**src/rtl/result_stream_agg.sv**
```systemverilog
// Burst reducer: collects BEATS consecutive signed beats, reduces them to
// sum/max/min and presents the result in a one-entry valid/ready slot tagged
// with a sequence number. Short bursts and results dropped on a full slot
// raise single-cycle error pulses.
module result_stream_agg #(
  parameter int BEATS = 4,
  parameter int DW    = 6,
  parameter int SW    = DW + $clog2(BEATS)
) (
  input  logic          clk,
  input  logic          rst_n,
  input  logic          in_valid,
  input  logic [DW-1:0] in_data,
  output logic          out_valid,
  input  logic          out_ready,
  output logic [SW-1:0] out_sum,
  output logic [DW-1:0] out_max,
  output logic [DW-1:0] out_min,
  output logic [3:0]    out_seq,
  output logic          err_short,
  output logic          err_drop
);

  localparam int CW = $clog2(BEATS + 1);

  typedef enum logic {IDLE, ACC} state_t;

  state_t               state, state_nx;
  logic [CW-1:0]        cnt;
  logic signed [SW-1:0] acc_sum, res_sum, beat_ext;
  logic signed [DW-1:0] acc_max, acc_min, res_max, res_min, beat;
  logic [3:0]           seq_cnt, seq_nx;
  logic                 start, step, done, short_burst;
  logic                 accept, load, drop;

  assign beat     = in_data;
  assign beat_ext = {{(SW-DW){in_data[DW-1]}}, in_data};

  // Running reduction including the current beat; becomes the result on the last beat.
  assign res_sum = acc_sum + beat_ext;
  assign res_max = (beat > acc_max) ? beat : acc_max;
  assign res_min = (beat < acc_min) ? beat : acc_min;

  // Slot handshake: a completion may reuse the slot if it is empty or drained on the same edge.
  assign accept = out_valid && out_ready;
  assign load   = done && (!out_valid || out_ready);
  assign drop   = done && out_valid && !out_ready;
  // Tag counts results accepted before this one, including an accept on this edge.
  assign seq_nx = seq_cnt + {3'b000, accept};

  // Collector state register.
  always_ff @(posedge clk or negedge rst_n) begin
    if (!rst_n) state <= IDLE;
    else        state <= state_nx;
  end

  // Collector next state and per-cycle control strobes.
  always_comb begin
    state_nx    = state;
    start       = 1'b0;
    step        = 1'b0;
    done        = 1'b0;
    short_burst = 1'b0;
    case (state)
      IDLE: begin
        if (in_valid) begin
          start    = 1'b1;
          state_nx = ACC;
        end
      end
      ACC: begin
        if (in_valid) begin
          step = 1'b1;
          if (cnt == CW'(BEATS - 1)) begin
            done     = 1'b1;
            state_nx = IDLE;
          end
        end else begin
          short_burst = 1'b1;
          state_nx    = IDLE;
        end
      end
      default: state_nx = IDLE;
    endcase
  end

  // Accumulators and beat counter; a new burst reloads them from the first beat.
  always_ff @(posedge clk or negedge rst_n) begin
    if (!rst_n) begin
      cnt     <= '0;
      acc_sum <= '0;
      acc_max <= '0;
      acc_min <= '0;
    end else if (start) begin
      cnt     <= CW'(1);
      acc_sum <= beat_ext;
      acc_max <= beat;
      acc_min <= beat;
    end else if (step) begin
      cnt     <= done ? '0 : cnt + CW'(1);
      acc_sum <= res_sum;
      acc_max <= res_max;
      acc_min <= res_min;
    end else if (short_burst) begin
      cnt     <= '0;
    end
  end

  // Output slot, sequence counter and error pulses.
  always_ff @(posedge clk or negedge rst_n) begin
    if (!rst_n) begin
      out_valid <= 1'b0;
      out_sum   <= '0;
      out_max   <= '0;
      out_min   <= '0;
      out_seq   <= '0;
      seq_cnt   <= '0;
      err_short <= 1'b0;
      err_drop  <= 1'b0;
    end else begin
      err_short <= short_burst;
      err_drop  <= drop;
      seq_cnt   <= seq_nx;
      if (load) begin
        out_valid <= 1'b1;
        out_sum   <= res_sum;
        out_max   <= res_max;
        out_min   <= res_min;
        out_seq   <= seq_nx;
      end else if (accept) begin
        out_valid <= 1'b0;
      end
    end
  end

endmodule

```
**config.mk**
```make
export PLATFORM = ihp-sg13g2
export DESIGN_NAME = result_stream_agg
export DESIGN_NICKNAME = d
export VERILOG_FILES = /design/src/rtl/result_stream_agg.sv
export SDC_FILE = /design/constraint.sdc
export NUM_CORES = 1
export LEC_CHECK = 0
export BUFFER_PORTS_ARGS = -buffer_cell sg13g2_buf_2
export CAP_MARGIN = 20
export CORE_MARGIN = 20
export CORE_UTILIZATION = 55
export CTS_CLUSTER_SIZE = 6
export DETAILED_ROUTE_END_ITERATION = 8
export MAX_ROUTING_LAYER = Metal4
export PLACE_DENSITY = 0.84
export SKIP_CTS_REPAIR_TIMING = 1
export SYNTH_ARGS = -nofsm -noshare
export SYNTH_HDL_FRONTEND = slang
export SYNTH_SLANG_ARGS = --single-unit
```
**constraint.sdc**
```tcl
create_clock -name clk -period 1.85 [get_ports clk]
set_clock_uncertainty 0.15 [all_clocks]
set_input_delay 0.37 -clock clk [delete_from_list [all_inputs] [get_ports clk]]
set_output_delay 0.37 -clock clk [all_outputs]
set_load 0.03 [all_outputs]
```
* Word-level counts from Yosys, hierarchy flattened
Index checks and enable logic that the tools add are counted.
Operators by class: reductions and logical operators 10, equal/unequal tests 1, multiplexer cells 25, bitwise operators 1, add/sub/neg operators 3, order comparisons 2
Operator list (number):
- two-way mux 6 bit | 6
- two-way mux 8 bit | 2
- two-way mux 1 bit | 12
- two-way mux 3 bit | 4
- adder 8 x 6 -> 8 bit | 1
- > comparator 6 bit | 1
- < comparator 6 bit | 1
- adder 4 x 1 -> 4 bit | 1
- logical AND 1 bit | 4
- nonzero test 2 bit | 2
- adder 3 x 1 -> 3 bit, second input constant | 1
- == test 3 x 2 -> 1 bit, second input constant | 1
- nonzero test 3 bit | 1
- logical NOT 1 bit | 2
- one-hot mux 1 bit (2 select lines) | 1
- logical OR 1 bit | 1
- inverter 1 bit | 1
Storage, ports and cells: word-level logic and storage cells 55, bits of input ports 10, register bits after elaboration 55, output and inout port bits 27

* Longest topological paths before layout
Gate-level depths: netlist of the first run.
word-level depth 7, mapped depth 10, depth with buffers taken out 7

* Worst setup path after synthesis of the first run
OpenSTA, ideal clock, no wires.
kind input -> register, from input in_data[0], to register out_sum[7], required time 1.578 ns, arrival 1.487 ns, buffers on the path 3, stages 10, setup slack 0.090 ns, setup time 0.122 ns, cells stage by stage buf_8 a22oi_1 o21ai_1 a221oi_1 buf_2 o21ai_1 buf_4 mux2_1 xor2_1 mux2_1
Between the ends: cells in the longest elaborated chain, start to end 1
Ends and longest elaborated chain:
- from (decl) | RTL line 13 | input logic [DW-1:0] in_data,
- adder 8 x 6 -> 8 bit | RTL line 40 | assign res_sum = acc_sum + beat_ext;
- to (signal assigned) | RTL line 126 | out_sum <= res_sum;
- to (decl) | RTL line 16 | output logic [SW-1:0] out_sum,
Every way passes these cells. A chain may end at the register's enable or synchronous reset.

* Final worst setup path of the first run
from register acc_sum[0], to register out_sum[7]
Between the ends: cells in the longest elaborated chain, start to end 1
Ends and longest elaborated chain:
- from (decl) | RTL line 30 | logic signed [SW-1:0] acc_sum, res_sum, beat_ext;
- from (signal assigned) | RTL line 96 | acc_sum <= beat_ext;
- from (signal assigned) | RTL line 101 | acc_sum <= res_sum;
- adder 8 x 6 -> 8 bit | RTL line 40
Every way passes these cells.

==> results.md, run 1 <==
Detailed routing:
- Wire segments on Metal3 add up to 4.07 mm in the final route.
- The detailed-routing iteration count for the pre-antenna-repair pass is 4.
- The routed wire length is 9.20 mm.
- After detailed routing, no signal wire sits above Metal4.
- The wire length on Metal2 is 4.89 mm.
- The iteration-0 DRC count of the detailed router is 167.
- Summed over all nets, wire length on Metal4 after detailed routing comes to 236 um.
- The average detailed-routed wire length per instance is 25.4 um.
- The count of nets left with antenna violations once routing finished came out at 0.
- The ratio of routed vias to standard cells is 6.29.
- In the routed design, unresolved DRC markers number 0.
- Summing over every cut layer, the via total after detailed routing is 2276.

Synthesis:
- Counting distinct cell types in the post-synthesis netlist gives 26.
- The cell count after synthesis is 299.
- The number of nets in the synthesized netlist is 309.
- The number of synthesis warnings is 1.
- The portion of the post-synthesis area used by sequential elements is 0.510.
- The count of state elements after synthesis is 55.
- The post-synthesis instance area is 0.00528 mm2.
- The synthesized area per cell is 17.7 um2.

Place:
- The number of placed instances with taps included is 352.
- At the end of routability-driven placement, the weighted congestion stood at 0.627.
- Timing analysis after detailed placement gives a worst setup slack of 37.5 ps.
- The placed wire-length estimate after detailed placement is 7.15 mm.
- Input and output buffers added on the ports amount to 36.

Global route:
- The number of global-route vias before repair was 2292.
- Across every metal layer, demand over resource in global routing totals 0.0935.
- Entering global routing, the biggest net connects 9 pins.
- The wire length of the first global-routing pass is 14.5 mm.
- The initial antenna violation count is 0.
- The total overflow left after global routing is 0.

Layout:
- In the layout the commonest cells are sg13g2_dfrbpq_1, sg13g2_buf_2, sg13g2_mux2_1, sg13g2_nor2_1, sg13g2_buf_1.
- The repair_antennas step left the layout with diodes totalling 0.
- The number of nets in the layout is 373.
- The library cell used most frequently in the layout, excluding fill and tap cells, is sg13g2_dfrbpq_1.
- Of the cells placed in the final design, the portion with a size suffix greater than 1 is 0.149.
- The number of cells in the finished layout apart from fillers is 362.
- Relative to the synthesized area, the layout overhead comes to 10.5%.

CTS:
- The total clock buffers created by CTS is 9.
- TritonCTS built the clock tree.
- Clock-pin slew was measured on the worst setup and hold paths at 50 ps.
- The number of buffers on the longest clock path is 2.
- Clock latency on the worst-skew pair, taken at its later pin, is 240 ps.
- The clock sink total is 55.
- In this run the clock root is driven by a sg13g2_buf_4.
- The CTS H-tree depth is 3.

Timing:
- The max-fanout violation count was 0.
- Of the available clock period, the critical path in the final layout requires 0.876.
- The post-route worst hold slack is 146 ps.
- Setup repair after global routing left no endpoint under its margin.
- The transition at the pin with the smallest max-transition slack is 268 ps.
- Setup violations remaining at the end of the flow were counted as 0.
- The setup total negative slack is 0 ps.
- In this run the tightest slew margin relative to its limit is 0.893.
- The least setup slack across all paths after layout is 229 ps.
- Timing would allow up to 617 MHz.
- The final number of max-transition violations is 0.
- For the finished layout, the period the worst path requires is 1620 ps.
- The final hold violation count is 0.

Power:
- The largest vdd supply drop is 2.76 mV.
- The power density of the placed cells is 639 mW/mm2.
- The analysis attributes to cell leakage a power of 244 nW.
- After layout, the design draws a total of 3.73 mW.

Worst setup path:
- Measured in cells, the most critical reg-to-reg path has a length of 8.
- The critical path runs through a total of 8 cells.
- The critical path goes through a22oi_1 > o21ai_1 > a221oi_1 > o21ai_1 > buf_2 > mux2_1 > xor2_1 > mux2_1.
- The launching element type of the critical path is a flip-flop.
- The largest driver fanout on the critical path is 6.
- The type of element capturing the critical path is a flip-flop.
- The total buffers and inverters traversed by the critical path is 1.
- The worst register-to-register path begins at acc_sum[0].
- The data required time at the worst endpoint is 1830 ps.
- The worst register-to-register path has a setup slack of 230 ps.
- The arrival time reported for the critical path endpoint is 1600 ps.
- In this run the critical register-to-register path is captured at out_sum[7].
- The worst setup path startpoint is acc_sum[0].
- In this design, the largest share of critical-path delay is due to compound AO/OA/AOI/OAI gates.
- The start-to-end type of the worst setup path is reg2reg.
- The stage delay of the slowest cell on the critical path is 250 ps.
- The most critical setup path has its endpoint at out_sum[7].
- For this design, the slowest cell found on the critical path is sg13g2_dfrbpq_1.

Run status:
- The flow ran to the end, and the final reports show no timing, DRC or antenna violations.

Floorplan:
- Measured along the y axis, the die boundary spans 138 um.
- The total number of tap cells is 0.
- The floorplan row count is 25.
- 37 I/O pins were placed.
- The initial standard-cell utilization of the core is 0.573.
- The core outline area is 0.00921 mm2.
- The area of the die is 0.0190 mm2.
- The chip width is 138 um.

Run:
- Across the run, the number of max-cap violations was 0.

Hold path:
- Along the worst hold path, the cell count comes to 2.
- The path class of the tightest hold or removal check is reg2reg.
cell usage after synthesis, drive strengths merged:
cell     n  area share
inv     23       0.024
a22oi    9       0.018
nor2    33       0.046
a221oi   5       0.014
nand2   20       0.027
a21o     3      0.0072
a21oi   17       0.029
nand4    4      0.0082
nand3    9       0.015
and4     2      0.0055
xnor2   11       0.030
nand2b   7       0.012
xor2     5       0.014
nand3b   2      0.0048
mux2    40        0.14
buf     19       0.035
nor3     5       0.010
or2      1      0.0017
nor2b    2      0.0034
dfrbpq  55        0.51
o21ai   27       0.046
flip-flops by register name (all words and copies together) (netlist names), 3 cells and up:
signal / cells
acc_min: 6
out_min: 6
seq_cnt: 4
out_max: 6
acc_sum: 8
acc_max: 6
out_sum: 8
out_seq: 4
cnt: 3
stage by stage:
| step | utilization | cell area (um2) |
|---|---|---|
| global route | 0.633 | 5830 |
| detailed placement | 0.619 | 5700 |
| floorplan | - | 5280 |
| finish | 0.633 | 5830 |
| global placement | 0.619 | 5700 |
| CTS | 0.633 | 5830 |
power breakdown:
group,internal [mW],switching [mW]
Clock,0.181,0.248
Combinational,0.467,0.582
Sequential,2.08,0.170
worst min path at each step:
stage | start | to | slack [ps]
global placement | cnt[2] | cnt[2] | 120
CTS | cnt[2] | cnt[2] | 140
floorplan | cnt[2] | cnt[2] | 100
detailed placement | cnt[2] | cnt[2] | 130
finish | cnt[2] | cnt[2] | 150
global route | out_min[5] | out_min[5] | 170
layout make-up:
class / count / area, um2
repair buffers: 72 / 601
clock inverters: 1 / 5.44
flip-flops and latches: 55 / 2690
clock buffers: 9 / 131
inverters: 23 / 125
multi-input cells: 202 / 2280
fillers: 462 / 3370
per-layer routing:
| metal | up-vias | global-route usage |
|---|---|---|
| Metal5 | - | - |
| Metal2 | 1028 | 0.171 |
| Metal1 | 1194 | - |
| Metal4 | 0 | 0 |
| Metal3 | 54 | 0.105 |
worst min-delay path, cell delays in order (launching register included):
cell             delay, ps
sg13g2_dfrbpq_1        190
sg13g2_o21ai_1          50
sg13g2_inv_1            30
cells by family (layout without fill, tap and decap cells):
family | Yosys count | after routing | share of synthesized area
simple gates | 85 | 85 | 0.135
compound gates | 61 | 61 | 0.115
flops | 55 | 55 | 0.510
buf+inv | 42 | 105 | 0.0584
mux | 40 | 40 | 0.137
xor+xnor | 16 | 16 | 0.0440
Power figures use the tool's default switching activity.
==> run 2: changes to the inputs <==
--- a/config.mk
+++ b/config.mk
@@ -8,11 +8,11 @@
 export BUFFER_PORTS_ARGS = -buffer_cell sg13g2_buf_2
 export CAP_MARGIN = 20
 export CORE_MARGIN = 20
-export CORE_UTILIZATION = 55
+export CORE_UTILIZATION = 50
 export CTS_CLUSTER_SIZE = 6
 export DETAILED_ROUTE_END_ITERATION = 8
 export MAX_ROUTING_LAYER = Metal4
-export PLACE_DENSITY = 0.84
+export PLACE_DENSITY = 0.78
 export SKIP_CTS_REPAIR_TIMING = 1
 export SYNTH_ARGS = -nofsm -noshare
 export SYNTH_HDL_FRONTEND = slang
==> results.md, run 2 (same netlist as run 1, synthesis figures left out) <==
Run status:
- The run finished with clean final reports.

Timing:
- The final cycle utilization of the critical path is 0.890 (+0.0142).
- Setup repair after global routing left no endpoint under its margin.
- The relative max-transition margin is 0.881 (-0.0128).
- The max-fanout violation count is 0 (unchanged).
- The final setup violation count is 0 (unchanged).
- The final number of max-transition violations is 0 (unchanged).
- The highest clock rate came to 607 MHz (-1.6%).
- The setup total negative slack is 0 ps (unchanged).
- The clock period minus worst slack is 1650 ps (+26.4 ps).
- The final hold violation count came to 0 (unchanged).
- The transition at the pin with the smallest max-transition slack is 300 ps (+32.0 ps).

Layout:
- The area growth from synthesis to layout is 11.0%.
- The final core area utilization came to 0.583 (-0.0504).
- The share of final-layout standard cells stronger than drive strength 1 is 0.142 (-0.00709).
- The number of diodes is 0 (unchanged).
- The largest registers in the layout are acc_sum: 8 flops, out_sum: 8 flops.
- The library cell used most frequently in the layout, excluding fill and tap cells, is sg13g2_dfrbpq_1.
- The number of nets in the layout was 377 (+1.1%).
- The top cell types in the final layout, fill and taps aside, are sg13g2_dfrbpq_1, sg13g2_buf_2, sg13g2_mux2_1, sg13g2_buf_1, sg13g2_nor2_1.

Power:
- The static power due to leakage is 288 nW (+18%).
- The power density of the placed cells is 632 mW/mm2 (-1.0%).
- The largest vdd supply drop is 9.55 mV (+250%).

Hold path:
- The destination of the worst hold path is cnt[2].
- The worst min-delay path category is reg2reg.
- The critical hold path startpoint is cnt[2].
- The number of cells on the worst hold path is 2 (unchanged).

Worst setup path:
- The stage delay of the slowest cell on the critical path is 260 ps (about the same).
- The launching element type of the critical path is a flip-flop.
- The register-to-register setup slack is 200 ps (-30 ps).
- The number of cells on the worst reg-to-reg path is 8 (unchanged).
- The critical path goes through a22oi_1 > o21ai_1 > a221oi_1 > o21ai_1 > buf_2 > mux2_1 > xor2_1 > mux2_1.
- The start of the worst register-to-register path is acc_sum[1].
- STA classifies the critical path endpoint as a flip-flop.
- The data required time at the worst endpoint is 1820 ps (about the same).
- The arrival time reported for the critical path endpoint is 1620 ps (+20 ps).
- The largest driver fanout on the critical path is 7 (+1).
- The start-to-end type of the worst setup path is reg2reg.
- The endpoint of the worst-slack reg-to-reg timing path is out_sum[7].
- The cell with the largest stage delay on the worst path is sg13g2_dfrbpq_1.

Global route:
- The remaining global-route overflow is 0 (unchanged).
- The maximum number of pins on one net before global-route repair came to 9 (unchanged).
- The total track usage is 0.0881 (-0.00532).
- The number of global-route vias before repair is 2341 (+2.1%).
- The wire length of the first global-routing pass is 14.4 mm (-0.79%).
- The initial antenna violation count is 0 (unchanged).

Place:
- The weighted congestion reported at the end of routability-driven placement is 0.576 (-8.2%).
- The placed wire-length estimate after detailed placement is 7.18 mm (+0.48%).
- The number of input and output port buffers inserted is 36 (unchanged).

Floorplan:
- The core outline area is 0.0100 mm2 (+9.1%).
- The total number of tap cells is 0 (unchanged).
- The die boundary height came to 143 um (+3.5%).
- The chip width is 143 um (+3.5%).
- The number of top-level design ports is 37 (unchanged).
- The floorplan row count is 26 (+4.0%).
- The initial standard-cell utilization of the core is 0.525 (-0.0479).
- The area of the die came to 0.0204 mm2 (+7.0%).

Run:
- The number of max-cap violations is 0 (unchanged).

Detailed routing:
- The routed wire length is 9.08 mm (-1.3%).
- The iteration-0 DRC count of the detailed router was 182 (+9.0%).
- The detailed-route DRC error count was 0 (unchanged).
- The wire length on Metal2 is 4.84 mm (-0.92%).
- The detailed-routing iteration count for the pre-antenna-repair pass is 4 (unchanged).
- The ratio of routed vias to standard cells was 6.19 (-1.5%).
- The routed length on Metal4 is 189 um (-20%).
- The average detailed-routed wire length per instance is 24.8 um (-2.4%).
- The remaining number of nets flagged by the antenna check after routing is 0 (unchanged).
- The routed length on Metal3 is 4.04 mm (-0.76%).
- The via total after detailed routing is 2266 (-0.44%).

CTS:
- TritonCTS built the clock tree.
- The number of buffers on the longest clock path is 2 (unchanged).
- The tree is rooted in a sg13g2_buf_4.
- The total clock buffers created by CTS is 9 (unchanged).
- The clock latency reported for the late side of the worst-skew pair came to 230 ps (about the same).
- The CTS H-tree depth came to 3 (unchanged).
- The clock sink total is 55 (unchanged).
- The clock transition time at the flip-flop clock pins of the worst setup and hold paths is 50 ps (about the same).
[run 2: worst max-delay path by stage]
stage | startpoint | to | slack, ps | cells after the start
finish | acc_sum[1] | out_sum[7] | 200 | 8
global placement | in_data[1] | out_min[1] | 90 | 10
global route | acc_sum[1] | acc_sum[5] | 70 | 9
CTS | acc_sum[1] | out_sum[7] | 220 | 8
detailed placement | in_data[1] | acc_sum[7] | 30 | 9
floorplan | in_data[0] | out_sum[7] | 90 | 10
[run 2: per-stage QoR]
| step | power, mW | instances | hold WS [ps] | area (um2) | worst slack, ps |
|---|---|---|---|---|---|
| 3_5_place_dp | 3.32 | 356 | 121 | 5720 | 34.3 |
| 6_report | 3.70 | 366 | 135 | 5860 | 203 |
| 5_1_grt | 3.88 | 366 | 156 | 5860 | 73.3 |
| 3_3_place_gp | 3.28 | 356 | 117 | 5720 | 86.8 |
| 4_1_cts | 3.74 | 366 | 137 | 5860 | 222 |
| 2_1_floorplan | 2.97 | 299 | 104 | 5280 | 90.4 |
[run 2: power breakdown]
group          switching (mW)  internal, mW  total (mW)
Sequential              0.167          2.08        2.24
Clock                   0.236         0.181       0.418
Combinational           0.575         0.467        1.04
[run 2: cell type report]
class | count | area [um2]
sequential | 55 | 2690
clock inverter | 1 | 5.44
fill | 547 | 4190
multi-input combinational | 202 | 2280
inverter | 23 | 125
timing repair buffer | 76 | 626
clock buffer | 9 | 131
[run 2: critical path, delay by kind of cell, from the launching register on]
kind,cells,cell delay (ps)
AOI/OAI and AO/OA,4,550
buffers and inverters,1,140
xor gates and xnor gates,1,110
DFF,1,260
muxes,2,320
[run 2: per-layer routing]
metal | vias up | part of all wire | track usage
Metal4 | 0 | 0.021 | 0
Metal5 | - | 0 | -
Metal1 | 1203 | - | -
Metal3 | 37 | 0.45 | 0.0995
Metal2 | 1026 | 0.53 | 0.161
==> run 3: changes to the inputs <==
--- a/config.mk
+++ b/config.mk
@@ -7,12 +7,13 @@
 export LEC_CHECK = 0
 export BUFFER_PORTS_ARGS = -buffer_cell sg13g2_buf_2
 export CAP_MARGIN = 20
+export CORE_ASPECT_RATIO = 1.1
 export CORE_MARGIN = 20
-export CORE_UTILIZATION = 50
-export CTS_CLUSTER_SIZE = 6
+export CORE_UTILIZATION = 39
+export CTS_CLUSTER_SIZE = 5
 export DETAILED_ROUTE_END_ITERATION = 8
 export MAX_ROUTING_LAYER = Metal4
-export PLACE_DENSITY = 0.78
+export PLACE_DENSITY = 0.64
 export SKIP_CTS_REPAIR_TIMING = 1
 export SYNTH_ARGS = -nofsm -noshare
 export SYNTH_HDL_FRONTEND = slang
==> results.md, run 3 (same netlist as run 1, synthesis figures left out) <==
Layout:
- The number of diodes is 0 (unchanged).
- The area of all placed cells without fillers was 0.00584 mm2 (-0.28%).
- The number of nets in the layout is 374 (-0.80%).
- The top cell types in the final layout, fill and taps aside, are sg13g2_dfrbpq_1, sg13g2_mux2_1, sg13g2_buf_2, sg13g2_nor2_1, sg13g2_buf_1.
- The area growth from synthesis to layout is 10.7%.
- The most frequent standard cell in the layout excluding fill and tap cells is sg13g2_dfrbpq_1.
- The largest registers in the layout are acc_sum: 8 flops, out_sum: 8 flops.
- The final core area utilization is 0.452 (-0.131).
- The share of final-layout standard cells stronger than drive strength 1 is 0.143 (+0.00117).
- The number of cells in the finished layout apart from fillers was 363 (-0.82%).
- The count of fill cells added during filler insertion is 789 (+44%).

Worst setup path:
- The largest driver fanout on the critical path came to 8 (+1).
- The launching element type of the critical path is a flip-flop.
- The worst setup path is captured at a flip-flop.
- The worst register-to-register path begins at acc_sum[1].
- The arrival time reported for the critical path endpoint is 1660 ps (+40 ps).
- The worst setup path startpoint is acc_sum[1].
- The critical path in this run is classified as reg2reg.
- The data required time at the worst endpoint was 1820 ps (about the same).

Timing:
- The final hold violation count came to 0 (unchanged).
- The final number of max-transition violations is 0 (unchanged).
- Setup repair after global routing left no endpoint under its margin.
- The final setup violation count came to 0 (unchanged).
- The transition at the pin with the smallest max-transition slack is 233 ps (-66.7 ps).
- The setup total negative slack is 0 ps (unchanged).
- The clock period minus worst slack is 1690 ps (+43.6 ps).
- The final cycle utilization of the critical path is 0.914 (+0.0236).
- The post-route worst hold slack is 134 ps (-0.375 ps).
- The least setup slack across all paths after layout came to 159 ps (-43.6 ps).
- The max-fanout violation count was 0 (unchanged).
- The relative max-transition margin is 0.907 (+0.0266).
- The highest clock rate is 591 MHz (-2.6%).

Power:
- The switching part of the total power is 0.264 (about the same).
- The post-layout total power is 3.70 mW (about the same).
- The power density of the placed cells came to 634 mW/mm2 (+0.24%).
- The combinational fraction of design power is 0.278 (-0.003).
- The portion of total power attributed to the clock network came to 0.116 (+0.003).
- The fraction of power consumed by sequential logic is 0.605 (about the same).
- The largest vdd supply drop is 4.44 mV (-54%).
- The static power due to leakage is 468 nW (+62%).
- The net load switching power is 979 uW (about the same).
- The cell-internal power was 2.72 mW (about the same).

Detailed routing:
- The iteration-0 DRC count of the detailed router is 98 (-46%).
- The detailed-route DRC error count is 0 (unchanged).
- The ratio of routed vias to standard cells is 6.23 (+0.69%).
- The detailed-routing iteration count for the pre-antenna-repair pass was 4 (unchanged).
- The average detailed-routed wire length per instance was 25.3 um (+2.0%).
- The via total after detailed routing is 2263 (-0.13%).
- The routed wire length is 9.19 mm (+1.2%).
- The remaining number of nets flagged by the antenna check after routing was 0 (unchanged).

Hold path:
- In this run the worst hold path is classified as reg2reg.
- The worst hold path begins at cnt[2].

Place:
- The placed wire-length estimate after detailed placement came to 7.15 mm (-0.41%).
- The post-placement worst setup slack is -0.268 ps (-34.6 ps).
- The number of input and output port buffers inserted is 36 (unchanged).
- The weighted congestion reported at the end of routability-driven placement is 0.570 (-1.0%).
- The number of placed instances with taps included is 353 (-0.84%).
- The total placed instance area came to 0.00571 mm2 (-0.29%).

Floorplan:
- The core outline area came to 0.0129 mm2 (+29%).
- The total number of tap cells is 0 (unchanged).
- The initial standard-cell utilization of the core came to 0.408 (-0.117).
- The chip width is 151 um (+5.7%).
- The floorplan row count came to 31 (+19%).
- The area of the die came to 0.0245 mm2 (+20%).
- The number of top-level design ports is 37 (unchanged).
- The die boundary height is 162 um (+14%).

CTS:
- The clock tree from TritonCTS is built.
- The total clock buffers created by CTS is 9 (unchanged).
- The number of buffers on the longest clock path was 2 (unchanged).
- The clock sink total was 55 (unchanged).
- The CTS H-tree depth is 3 (unchanged).
- The clock latency reported for the late side of the worst-skew pair came to 240 ps (about the same).
- CTS placed an instance of sg13g2_buf_4 at the clock tree root.
- The clock transition time at the flip-flop clock pins of the worst setup and hold paths came to 60 ps (about the same).

Global route:
- The wire length of the first global-routing pass is 14.4 mm (about the same).
- The remaining global-route overflow is 0 (unchanged).
- The maximum number of pins on one net before global-route repair is 9 (unchanged).
- The initial antenna violation count came to 0 (unchanged).
- The number of global-route vias before repair is 2278 (-2.7%).
- The total track usage is 0.0730 (-0.0151).

Run status:
- The flow ran to the end, and the final reports show no timing, DRC or antenna violations.

Run:
- The number of max-cap violations came to 0 (unchanged).
-- run 3: layout make-up --
cell class,count,area [um2],area share
Clock buffer,9,131,0.0224
Multi-Input combinational cell,202,2280,0.390
Clock inverter,1,5.44,0.000932
Sequential cell,55,2690,0.461
Inverter,23,125,0.0214
Timing Repair Buffer,73,610,0.104
-- run 3: critical path: stages (launching register included) --
cell and delay [ps]:
sg13g2_dfrbpq_1 270, sg13g2_a22oi_1 140, sg13g2_o21ai_1 140, sg13g2_a221oi_1 130, sg13g2_o21ai_1 180, sg13g2_buf_2 170, sg13g2_mux2_1 180, sg13g2_xnor2_1 90
sg13g2_mux2_1 110
-- run 3: power groups by stage --
stage,Sequential [mW],Clock [mW],Combinational [mW]
after global routing,2.27,0.484,1.13
after floorplan,2.44,0,0.530
after CTS,2.24,0.448,1.05
after global placement,2.26,0,1.03
after detailed placement,2.26,0,1.05
final,2.24,0.431,1.03
-- run 3: path summary, 6_finish.rpt --
kind / endpoint / depth (start not counted) / slack (ps)
min in group asynchronous: acc_sum[7] / 1 / 210
max reg2reg: out_sum[6] / 8 / 160
min: cnt[2] / 2 / 130
min reg2reg: cnt[2] / 2 / 130
max in group asynchronous: out_min[3] / 3 / 890
max: out_sum[6] / 8 / 160
-- run 3: metal layers --
metal,up-vias,track usage,wire length (um)
Metal4,0,0,170
Metal3,41,0.0864,4150
Metal2,1024,0.129,4870
Metal5,-,-,0
Metal1,1198,-,-
